[config.mk]
export PLATFORM = asap7
export DESIGN_NAME = alu_mul_pipe
export DESIGN_NICKNAME = d
export VERILOG_FILES = /design/src/rtl/alu_pkg.sv /design/src/rtl/mul_iter_core.sv /design/src/rtl/alu_mul_pipe.sv
export SDC_FILE = /design/constraint.sdc
export NUM_CORES = 2
export LEC_CHECK = 0
export CORE_ASPECT_RATIO = 1.75
export CORE_MARGIN = 1
export CORE_UTILIZATION = 60
export CORNER = WC
export DETAILED_ROUTE_END_ITERATION = 6
export DONT_BUFFER_PORTS = 1
export PLACE_DENSITY = 0.78
export SLEW_MARGIN = 20
export SYNTH_ARGS = -nofsm -noshare
export SYNTH_HDL_FRONTEND = slang
export SYNTH_SLANG_ARGS = --single-unit
[constraint.sdc]
# times in ps, capacitances in fF
create_clock -name clk -period 5570 [get_ports clk]
set_input_delay 835.5 -clock clk [delete_from_list [all_inputs] [get_ports clk]]
set_output_delay 835.5 -clock clk [all_outputs]
set_load 5 [all_outputs]
[src/rtl/alu_pkg.sv]
// Shared encodings for the ALU/multiply pipeline: opcodes, flag bit positions
// and small decode helpers used by both the top level and the multiply core.
package alu_pkg;

  typedef enum logic [3:0] {
    OP_AND = 4'b0000,
    OP_EOR = 4'b0001,
    OP_SUB = 4'b0010,
    OP_RSB = 4'b0011,
    OP_ADD = 4'b0100,
    OP_ADC = 4'b0101,
    OP_SBC = 4'b0110,
    OP_RSC = 4'b0111,
    OP_TST = 4'b1000,
    OP_TEQ = 4'b1001,
    OP_CMP = 4'b1010,
    OP_CMN = 4'b1011,
    OP_ORR = 4'b1100,
    OP_MOV = 4'b1101,
    OP_BIC = 4'b1110,
    OP_MVN = 4'b1111
  } aluOp_e;

  typedef enum logic [2:0] {
    MOP_MUL   = 3'b000,
    MOP_MLA   = 3'b001,
    MOP_UMULL = 3'b100,
    MOP_UMLAL = 3'b101,
    MOP_SMULL = 3'b110,
    MOP_SMLAL = 3'b111
  } mulOp_e;

  localparam int FLAG_N = 3;
  localparam int FLAG_Z = 2;
  localparam int FLAG_C = 1;
  localparam int FLAG_V = 0;

  localparam logic [0:0] ST_IDLE = 1'b0;
  localparam logic [0:0] ST_MUL  = 1'b1;

  function automatic logic isTestOp(input logic [3:0] op);
    return (op == OP_TST) || (op == OP_TEQ) || (op == OP_CMP) || (op == OP_CMN);
  endfunction

  // Illegal encodings (010, 011) fall out of all three tests and so run as plain MUL.
  function automatic logic mulIsLong(input logic [2:0] op);
    return op[2];
  endfunction

  function automatic logic mulIsAcc(input logic [2:0] op);
    return (op == MOP_MLA) || (op == MOP_UMLAL) || (op == MOP_SMLAL);
  endfunction

  function automatic logic mulIsSigned(input logic [2:0] op);
    return (op == MOP_SMULL) || (op == MOP_SMLAL);
  endfunction

endpackage

[src/rtl/mul_iter_core.sv]
// Iterative multiply-accumulate core: consumes MUL_STEP multiplier bits per
// cycle and presents the final sum combinationally while done is high.
module mul_iter_core
  import alu_pkg::*;
#(
  parameter int WIDTH    = 32,
  parameter int MUL_STEP = 8
) (
  input  logic                 clk,
  input  logic                 reset,
  input  logic                 i_start,
  input  logic [2:0]           i_mulOp,
  input  logic [WIDTH-1:0]     i_a,
  input  logic [WIDTH-1:0]     i_b,
  input  logic [WIDTH-1:0]     i_accLo,
  input  logic [WIDTH-1:0]     i_accHi,
  input  logic                 i_ack,
  output logic                 o_done,
  output logic [2*WIDTH-1:0]   o_product
);

  localparam int ITERS = WIDTH / MUL_STEP;
  localparam int CW    = (ITERS > 1) ? $clog2(ITERS) : 1;
  localparam logic [CW-1:0] LAST = CW'(ITERS - 1);

  logic [2*WIDTH-1:0] r_mcand;
  logic [2*WIDTH-1:0] r_acc;
  logic [WIDTH-1:0]   r_mplier;
  logic [CW-1:0]      r_cnt;
  logic               r_busy;

  logic               w_signed;
  logic [2*WIDTH-1:0] w_aExt;
  logic [2*WIDTH-1:0] w_accIn;
  logic [2*WIDTH-1:0] w_corr;
  logic [2*WIDTH-1:0] w_partial;

  // The multiplier is walked as unsigned digits; a negative signed multiplier is
  // fixed up by pre-subtracting a<<WIDTH from the starting accumulator.
  always_comb begin
    w_signed = mulIsSigned(i_mulOp);
    w_aExt   = w_signed ? {{WIDTH{i_a[WIDTH-1]}}, i_a} : {{WIDTH{1'b0}}, i_a};
    w_accIn  = '0;
    if (mulIsAcc(i_mulOp)) begin
      w_accIn = mulIsLong(i_mulOp) ? {i_accHi, i_accLo} : {{WIDTH{1'b0}}, i_accLo};
    end
    w_corr = (w_signed && i_b[WIDTH-1]) ? {i_a, {WIDTH{1'b0}}} : '0;
  end

  always_comb begin
    w_partial = '0;
    for (int k = 0; k < MUL_STEP; k++) begin
      if (r_mplier[k]) begin
        w_partial = w_partial + (r_mcand << k);
      end
    end
  end

  // The last digit is folded into o_product instead of registered, so the
  // core sits at LAST with done asserted until the result is taken.
  always_ff @(posedge clk or posedge reset) begin
    if (reset) begin
      r_busy   <= 1'b0;
      r_cnt    <= '0;
      r_mcand  <= '0;
      r_mplier <= '0;
      r_acc    <= '0;
    end else if (i_start) begin
      r_busy   <= 1'b1;
      r_cnt    <= '0;
      r_mcand  <= w_aExt;
      r_mplier <= i_b;
      r_acc    <= w_accIn - w_corr;
    end else if (r_busy) begin
      if (r_cnt != LAST) begin
        r_acc    <= r_acc + w_partial;
        r_mcand  <= r_mcand << MUL_STEP;
        r_mplier <= r_mplier >> MUL_STEP;
        r_cnt    <= r_cnt + CW'(1);
      end else if (i_ack) begin
        r_busy <= 1'b0;
      end
    end
  end

  assign o_done    = r_busy && (r_cnt == LAST);
  assign o_product = r_acc + w_partial;

endmodule

[src/rtl/alu_mul_pipe.sv]
// ARM data-processing ALU with an iterative multiplier behind a valid/ready
// input and a held output register drained by writeback.
module alu_mul_pipe
  import alu_pkg::*;
#(
  parameter int WIDTH    = 32,
  parameter int MUL_STEP = 8
) (
  input  logic             clk,
  input  logic             reset,
  input  logic             inValid,
  output logic             inReady,
  input  logic             isMul,
  input  logic [3:0]       aluOp,
  input  logic [2:0]       mulOp,
  input  logic [WIDTH-1:0] aBus,
  input  logic [WIDTH-1:0] barrelOutput,
  input  logic             shifterCarry,
  input  logic [WIDTH-1:0] accLo,
  input  logic [WIDTH-1:0] accHi,
  input  logic             updateFlags,
  input  logic [3:0]       flagsIn,
  output logic             outValid,
  input  logic             outReady,
  output logic [WIDTH-1:0] resultLo,
  output logic [WIDTH-1:0] resultHi,
  output logic             writeResult,
  output logic             writeHi,
  output logic [3:0]       flagsOut
);

  logic [0:0]       r_state;
  logic             r_outValid;
  logic [WIDTH-1:0] r_resultLo;
  logic [WIDTH-1:0] r_resultHi;
  logic             r_writeResult;
  logic             r_writeHi;
  logic [3:0]       r_flags;
  logic             r_mulLong;
  logic             r_mulUpd;
  logic [3:0]       r_mulFlagsIn;

  aluOp_e             w_op;
  logic               w_outFree;
  logic               w_accept;
  logic               w_mulStart;
  logic               w_mulAck;
  logic               w_done;
  logic [2*WIDTH-1:0] w_product;
  logic [WIDTH-1:0]   w_addX;
  logic [WIDTH-1:0]   w_addY;
  logic               w_cin;
  logic               w_isArith;
  logic [WIDTH-1:0]   w_logic;
  logic [WIDTH:0]     w_sum;
  logic [WIDTH-1:0]   w_dataRes;
  logic [3:0]         w_dataFlags;
  logic [WIDTH-1:0]   w_mulHi;
  logic [3:0]         w_mulFlags;

  assign w_op       = aluOp_e'(aluOp);
  assign w_outFree  = !r_outValid || outReady;
  assign inReady    = (r_state == ST_IDLE) && w_outFree;
  assign w_accept   = inValid && inReady;
  assign w_mulStart = w_accept && isMul;
  assign w_mulAck   = (r_state == ST_MUL) && w_done && w_outFree;

  mul_iter_core #(
    .WIDTH    (WIDTH),
    .MUL_STEP (MUL_STEP)
  ) u_mulCore (
    .clk       (clk),
    .reset     (reset),
    .i_start   (w_mulStart),
    .i_mulOp   (mulOp),
    .i_a       (aBus),
    .i_b       (barrelOutput),
    .i_accLo   (accLo),
    .i_accHi   (accHi),
    .i_ack     (w_mulAck),
    .o_done    (w_done),
    .o_product (w_product)
  );

  // All subtract forms reuse the one adder as x + ~y + carry-in, so C is NOT borrow.
  always_comb begin
    w_addX    = aBus;
    w_addY    = barrelOutput;
    w_cin     = 1'b0;
    w_isArith = 1'b1;
    case (w_op)
      OP_ADD, OP_CMN: w_cin = 1'b0;
      OP_ADC:         w_cin = flagsIn[FLAG_C];
      OP_SUB, OP_CMP: begin w_addY = ~barrelOutput; w_cin = 1'b1; end
      OP_SBC:         begin w_addY = ~barrelOutput; w_cin = flagsIn[FLAG_C]; end
      OP_RSB:         begin w_addX = barrelOutput; w_addY = ~aBus; w_cin = 1'b1; end
      OP_RSC:         begin w_addX = barrelOutput; w_addY = ~aBus; w_cin = flagsIn[FLAG_C]; end
      default:        w_isArith = 1'b0;
    endcase

    case (w_op)
      OP_AND, OP_TST: w_logic = aBus & barrelOutput;
      OP_EOR, OP_TEQ: w_logic = aBus ^ barrelOutput;
      OP_ORR:         w_logic = aBus | barrelOutput;
      OP_MOV:         w_logic = barrelOutput;
      OP_BIC:         w_logic = aBus & ~barrelOutput;
      OP_MVN:         w_logic = ~barrelOutput;
      default:        w_logic = '0;
    endcase

    w_sum     = {1'b0, w_addX} + {1'b0, w_addY} + {{WIDTH{1'b0}}, w_cin};
    w_dataRes = w_isArith ? w_sum[WIDTH-1:0] : w_logic;

    w_dataFlags         = '0;
    w_dataFlags[FLAG_N] = w_dataRes[WIDTH-1];
    w_dataFlags[FLAG_Z] = (w_dataRes == '0);
    w_dataFlags[FLAG_C] = w_isArith ? w_sum[WIDTH] : shifterCarry;
    w_dataFlags[FLAG_V] = w_isArith ?
                          ((w_addX[WIDTH-1] == w_addY[WIDTH-1]) &&
                           (w_sum[WIDTH-1] != w_addX[WIDTH-1])) :
                          flagsIn[FLAG_V];
  end

  // Short multiplies judge N/Z on the low word only; C and V ride through.
  always_comb begin
    w_mulHi    = r_mulLong ? w_product[2*WIDTH-1:WIDTH] : '0;
    w_mulFlags = r_mulFlagsIn;
    w_mulFlags[FLAG_N] = r_mulLong ? w_product[2*WIDTH-1] : w_product[WIDTH-1];
    w_mulFlags[FLAG_Z] = r_mulLong ? (w_product == '0) : (w_product[WIDTH-1:0] == '0);
  end

  always_ff @(posedge clk or posedge reset) begin
    if (reset) begin
      r_state      <= ST_IDLE;
      r_mulLong    <= 1'b0;
      r_mulUpd     <= 1'b0;
      r_mulFlagsIn <= '0;
    end else begin
      case (r_state)
        ST_IDLE: begin
          if (w_mulStart) begin
            r_state      <= ST_MUL;
            r_mulLong    <= mulIsLong(mulOp);
            r_mulUpd     <= updateFlags;
            r_mulFlagsIn <= flagsIn;
          end
        end
        ST_MUL: begin
          if (w_mulAck) begin
            r_state <= ST_IDLE;
          end
        end
        default: r_state <= ST_IDLE;
      endcase
    end
  end

  // A data op may reload the register in the same cycle writeback drains it.
  always_ff @(posedge clk or posedge reset) begin
    if (reset) begin
      r_outValid    <= 1'b0;
      r_resultLo    <= '0;
      r_resultHi    <= '0;
      r_writeResult <= 1'b0;
      r_writeHi     <= 1'b0;
      r_flags       <= '0;
    end else if (w_accept && !isMul) begin
      r_outValid    <= 1'b1;
      r_resultLo    <= w_dataRes;
      r_resultHi    <= '0;
      r_writeResult <= !isTestOp(aluOp);
      r_writeHi     <= 1'b0;
      r_flags       <= updateFlags ? w_dataFlags : flagsIn;
    end else if (w_mulAck) begin
      r_outValid    <= 1'b1;
      r_resultLo    <= w_product[WIDTH-1:0];
      r_resultHi    <= w_mulHi;
      r_writeResult <= 1'b1;
      r_writeHi     <= r_mulLong;
      r_flags       <= r_mulUpd ? w_mulFlags : r_mulFlagsIn;
    end else if (outReady) begin
      r_outValid <= 1'b0;
    end
  end

  assign outValid    = r_outValid;
  assign resultLo    = r_resultLo;
  assign resultHi    = r_resultHi;
  assign writeResult = r_writeResult;
  assign writeHi     = r_writeHi;
  assign flagsOut    = r_flags;

endmodule

==> impl_metrics.csv <==
group,metric,value,unit
run_status,status,"completed",
synth,synth_fa_ha_area_share,4.68,%
floorplan,rows,216,
grt,grt_overflow,0,
clock_tree,cts-root-buf,"BUFx16f",
clock_tree,cts_buffer_depth,3,
sta,period_needed,4252,ps
sta,final.setup_skew,12.5,ps
place,port-buffer-count,0,
clock_tree,clk_pin_slew,20,ps
final_layout,area_growth,-0.598,%
sta,finalSetupTns,0,ps
floorplan,die_x,35.5,um
sta,finalSetupViolations,0,
floorplan,start_util,60.4,%
clock_tree,numClockSinks,241,
drt,drt_iter0_markers,2561,
sta,post-route-period-util,76.3,%
final_layout,num_antenna_cells,0,
synth,yosys_register_bits,241,
sta,drv_slew,0,
sta,hold_violations,0,
critical_path,endpoint_kind,"register",
drt,post_drt_wl_per_cell,3.43,um
clock_tree,cts_made_buffers,17,
grt,grt_pass1_wl,51700,um
synth,synth_ff_type,"DFFASRHQNx1",
place,hpwl,28700,um
clock_tree,post-cts-setup-buffers,0,
clock_tree,hold_buffers,0,
synth,syn_inst,10300,
critical_path,worstSetupPathType,"register to register",
clock_tree,clock_latency,113,ps
sta,grt_setup_unrepaired,"false",
sta,worst_slew_pin_slew,273,ps
critical_path,start_kind,"register",
synth,yosysTopAreaCell,"XNOR2x2",
synth,syn_area,0.00118,sq mm
min_path,hold_class,"register to register",
synth,ys_types,51,
grt,grt_pass1_vias,93300,
synth,synth_top_area_share,9.61,%
grt,grt_max_degree,103,
final_layout,drive_gt1_share,36.5,%
synth,async_flop_share,100,%
synth,synth_comb_area_leader,"compound AO/OA/AOI/OAI gates",
job,drv_cap,0,
grt,grtUsageTotal,18.8,%
synth,yosys_warnings,1,
critical_path,timing.reg2reg.setup_slack,1318,ps
synth,synth_compound_area_share,36.1,%
synth,synth-xor-area-share,11.1,%
drt,viasPerCell,9.99,
synth,synthSimpleGateAreaFrac,33.2,%
critical_path,cp_slowest_cell,"DFFASRHQNx1",
place,gp_congestion,0.670,
critical_path,required,5644,ps
final_layout,layout_common_cells,"AO21x1, XNOR2x2, NAND2x1",
final_layout,final_nets,10100,
clock_tree,htree_levels,1,
critical_path,max_stage_delay,185,ps
synth,ys_seq_area_share,7.74,%
synth,syn_area_per_cell,0.115,sq um
floorplan,fp.dieArea,0.00215,sq mm
clock_tree,cts.repair.resized,0,
drt,drt-pass1-iter-count,6,
drt,wl,35800,um
critical_path,worst_path_most_repeated_cell,"MAJx2",
floorplan,core_area,0.00195,sq mm
sta,slew_headroom,14.7,%
sta,fmax,235,MHz
critical_path,arrival,4326,ps
drt,drc_errors,0,
floorplan,ios,218,
final_layout,final_common_cell,"AO21x1",
drt,ant_nets,0,
critical_path,cp_max_fo,17,
clock_tree,cts_tree,"done",
synth,synth_area_leaders,"XNOR2x2, DFFASRHQNx1, AO21x1",
drt,num_vias,104000,
floorplan,fp.dieH,60.7,um
cell usage after synthesis (27+ instances only):
| master | count |
|---|---|
| AOI221x1 | 74 |
| DFFASRHQNx1 | 241 |
| OA211x2 | 275 |
| INVx1 | 502 |
| AO32x1 | 88 |
| AND2x2 | 604 |
| XNOR2x2 | 707 |
| NAND2x1 | 702 |
| AOI211x1 | 125 |
| NOR2x1 | 334 |
| AO22x1 | 59 |
| OAI22x1 | 55 |
| OR3x1 | 517 |
| AO211x2 | 130 |
| AOI21x1 | 229 |
| OR5x1 | 118 |
| AO221x1 | 204 |
| MAJx2 | 379 |
| AO21x1 | 919 |
| OAI21x1 | 255 |
| NOR3x1 | 113 |
| AOI22x1 | 91 |
| NAND3x1 | 126 |
| OA21x2 | 557 |
| BUFx2 | 786 |
| AO31x2 | 108 |
| XOR2x2 | 104 |
| FAx1 | 27 |
| AND3x1 | 575 |
| OR2x2 | 302 |
| AND5x1 | 115 |
| OA31x2 | 112 |
| AND4x1 | 289 |
| BUFx3 | 44 |
| OA22x2 | 32 |
| OR4x1 | 301 |
per-layer routing:
metal	wire length, um	track usage [%]
M5	3120	9.94
M7	176	0.787
M2	8620	30.9
M3	19500	44.4
M6	75	0.237
M4	4250	4.71
registers in the layout, summed over array words and instances (netlist names):
register / flops
r_mulLong: 1
outValid: 1
u_mulCore.r_mplier: 32
u_mulCore.r_mcand: 64
writeResult: 1
resultHi: 32
flagsOut: 4
resultLo: 32
u_mulCore.r_busy: 1
u_mulCore.r_cnt: 2
r_mulFlagsIn: 4
r_mulUpd: 1
r_state: 1
writeHi: 1
u_mulCore.r_acc: 64
kinds of logic (layout without fill, tap and decap cells):
group           Yosys count  after routing
compound gates         3369           3369
xor+xnor                819            819
fa+ha+maj               406            406
buf+inv                1342            718
flops                   241            241
other cells               1            241
simple gates           4099           4099
worst paths after layout:
path                                             endpoint  cells past startpoint                              from
setup reg to reg                  flagsOut[3]$_DFFE_PP0P_                     67  u_mulCore.r_mcand[1]$_DFFE_PP0P_
hold reg to reg                   resultHi[5]$_DFFE_PP0P_                      1           resultHi[5]$_DFFE_PP0P_
max in group asynchronous  u_mulCore.r_acc[3]$_DFFE_PP0P_                      3                             reset
min in group asynchronous        resultHi[26]$_DFFE_PP0P_                      1                             reset
hold / removal                    resultHi[5]$_DFFE_PP0P_                      1           resultHi[5]$_DFFE_PP0P_
setup / recovery                  flagsOut[3]$_DFFE_PP0P_                     67  u_mulCore.r_mcand[1]$_DFFE_PP0P_
cell type report:
class | count | area (sq um)
fill | 10500 | 780
clock buffer | 23 | 8.15
clock inverter | 7 | 1.24
inverter | 505 | 22.7
timing repair buffer | 183 | 18.7
tap | 541 | 15.8
sequential | 241 | 91.4
multi-input combinational | 8693 | 1000
tie | 241 | 10.5
worst max-delay path: cells and delay by family, from the launching register on:
family | cells | cell delay, ps
AO/OA/AOI/OAI | 24 | 1294
XOR/XNOR | 6 | 331
adder cells (fa/ha/maj) | 14 | 847
buffers and inverters | 2 | 181
flip-flops | 1 | 185
AND/OR/NAND/NOR | 21 | 1349
stage by stage:
stage          std cells  setup WS (ps)  hold slack [ps]  utilization (%)  cell area (sq um)
6_report           10400           1318             83.5             60.1               1170
5_1_grt            10400           1227             85.6             60.1               1170
4_1_cts            10400           1351             83.5             59.9               1170
3_5_place_dp       10400           1353             83.6             59.4               1160
3_3_place_gp       10400           1406             82.7             59.4               1160
2_1_floorplan      10500           1146             79.5                -               1190
Power is not shown: default switching activity piles up to over one toggle a cycle in this logic, so the estimate is an artifact.
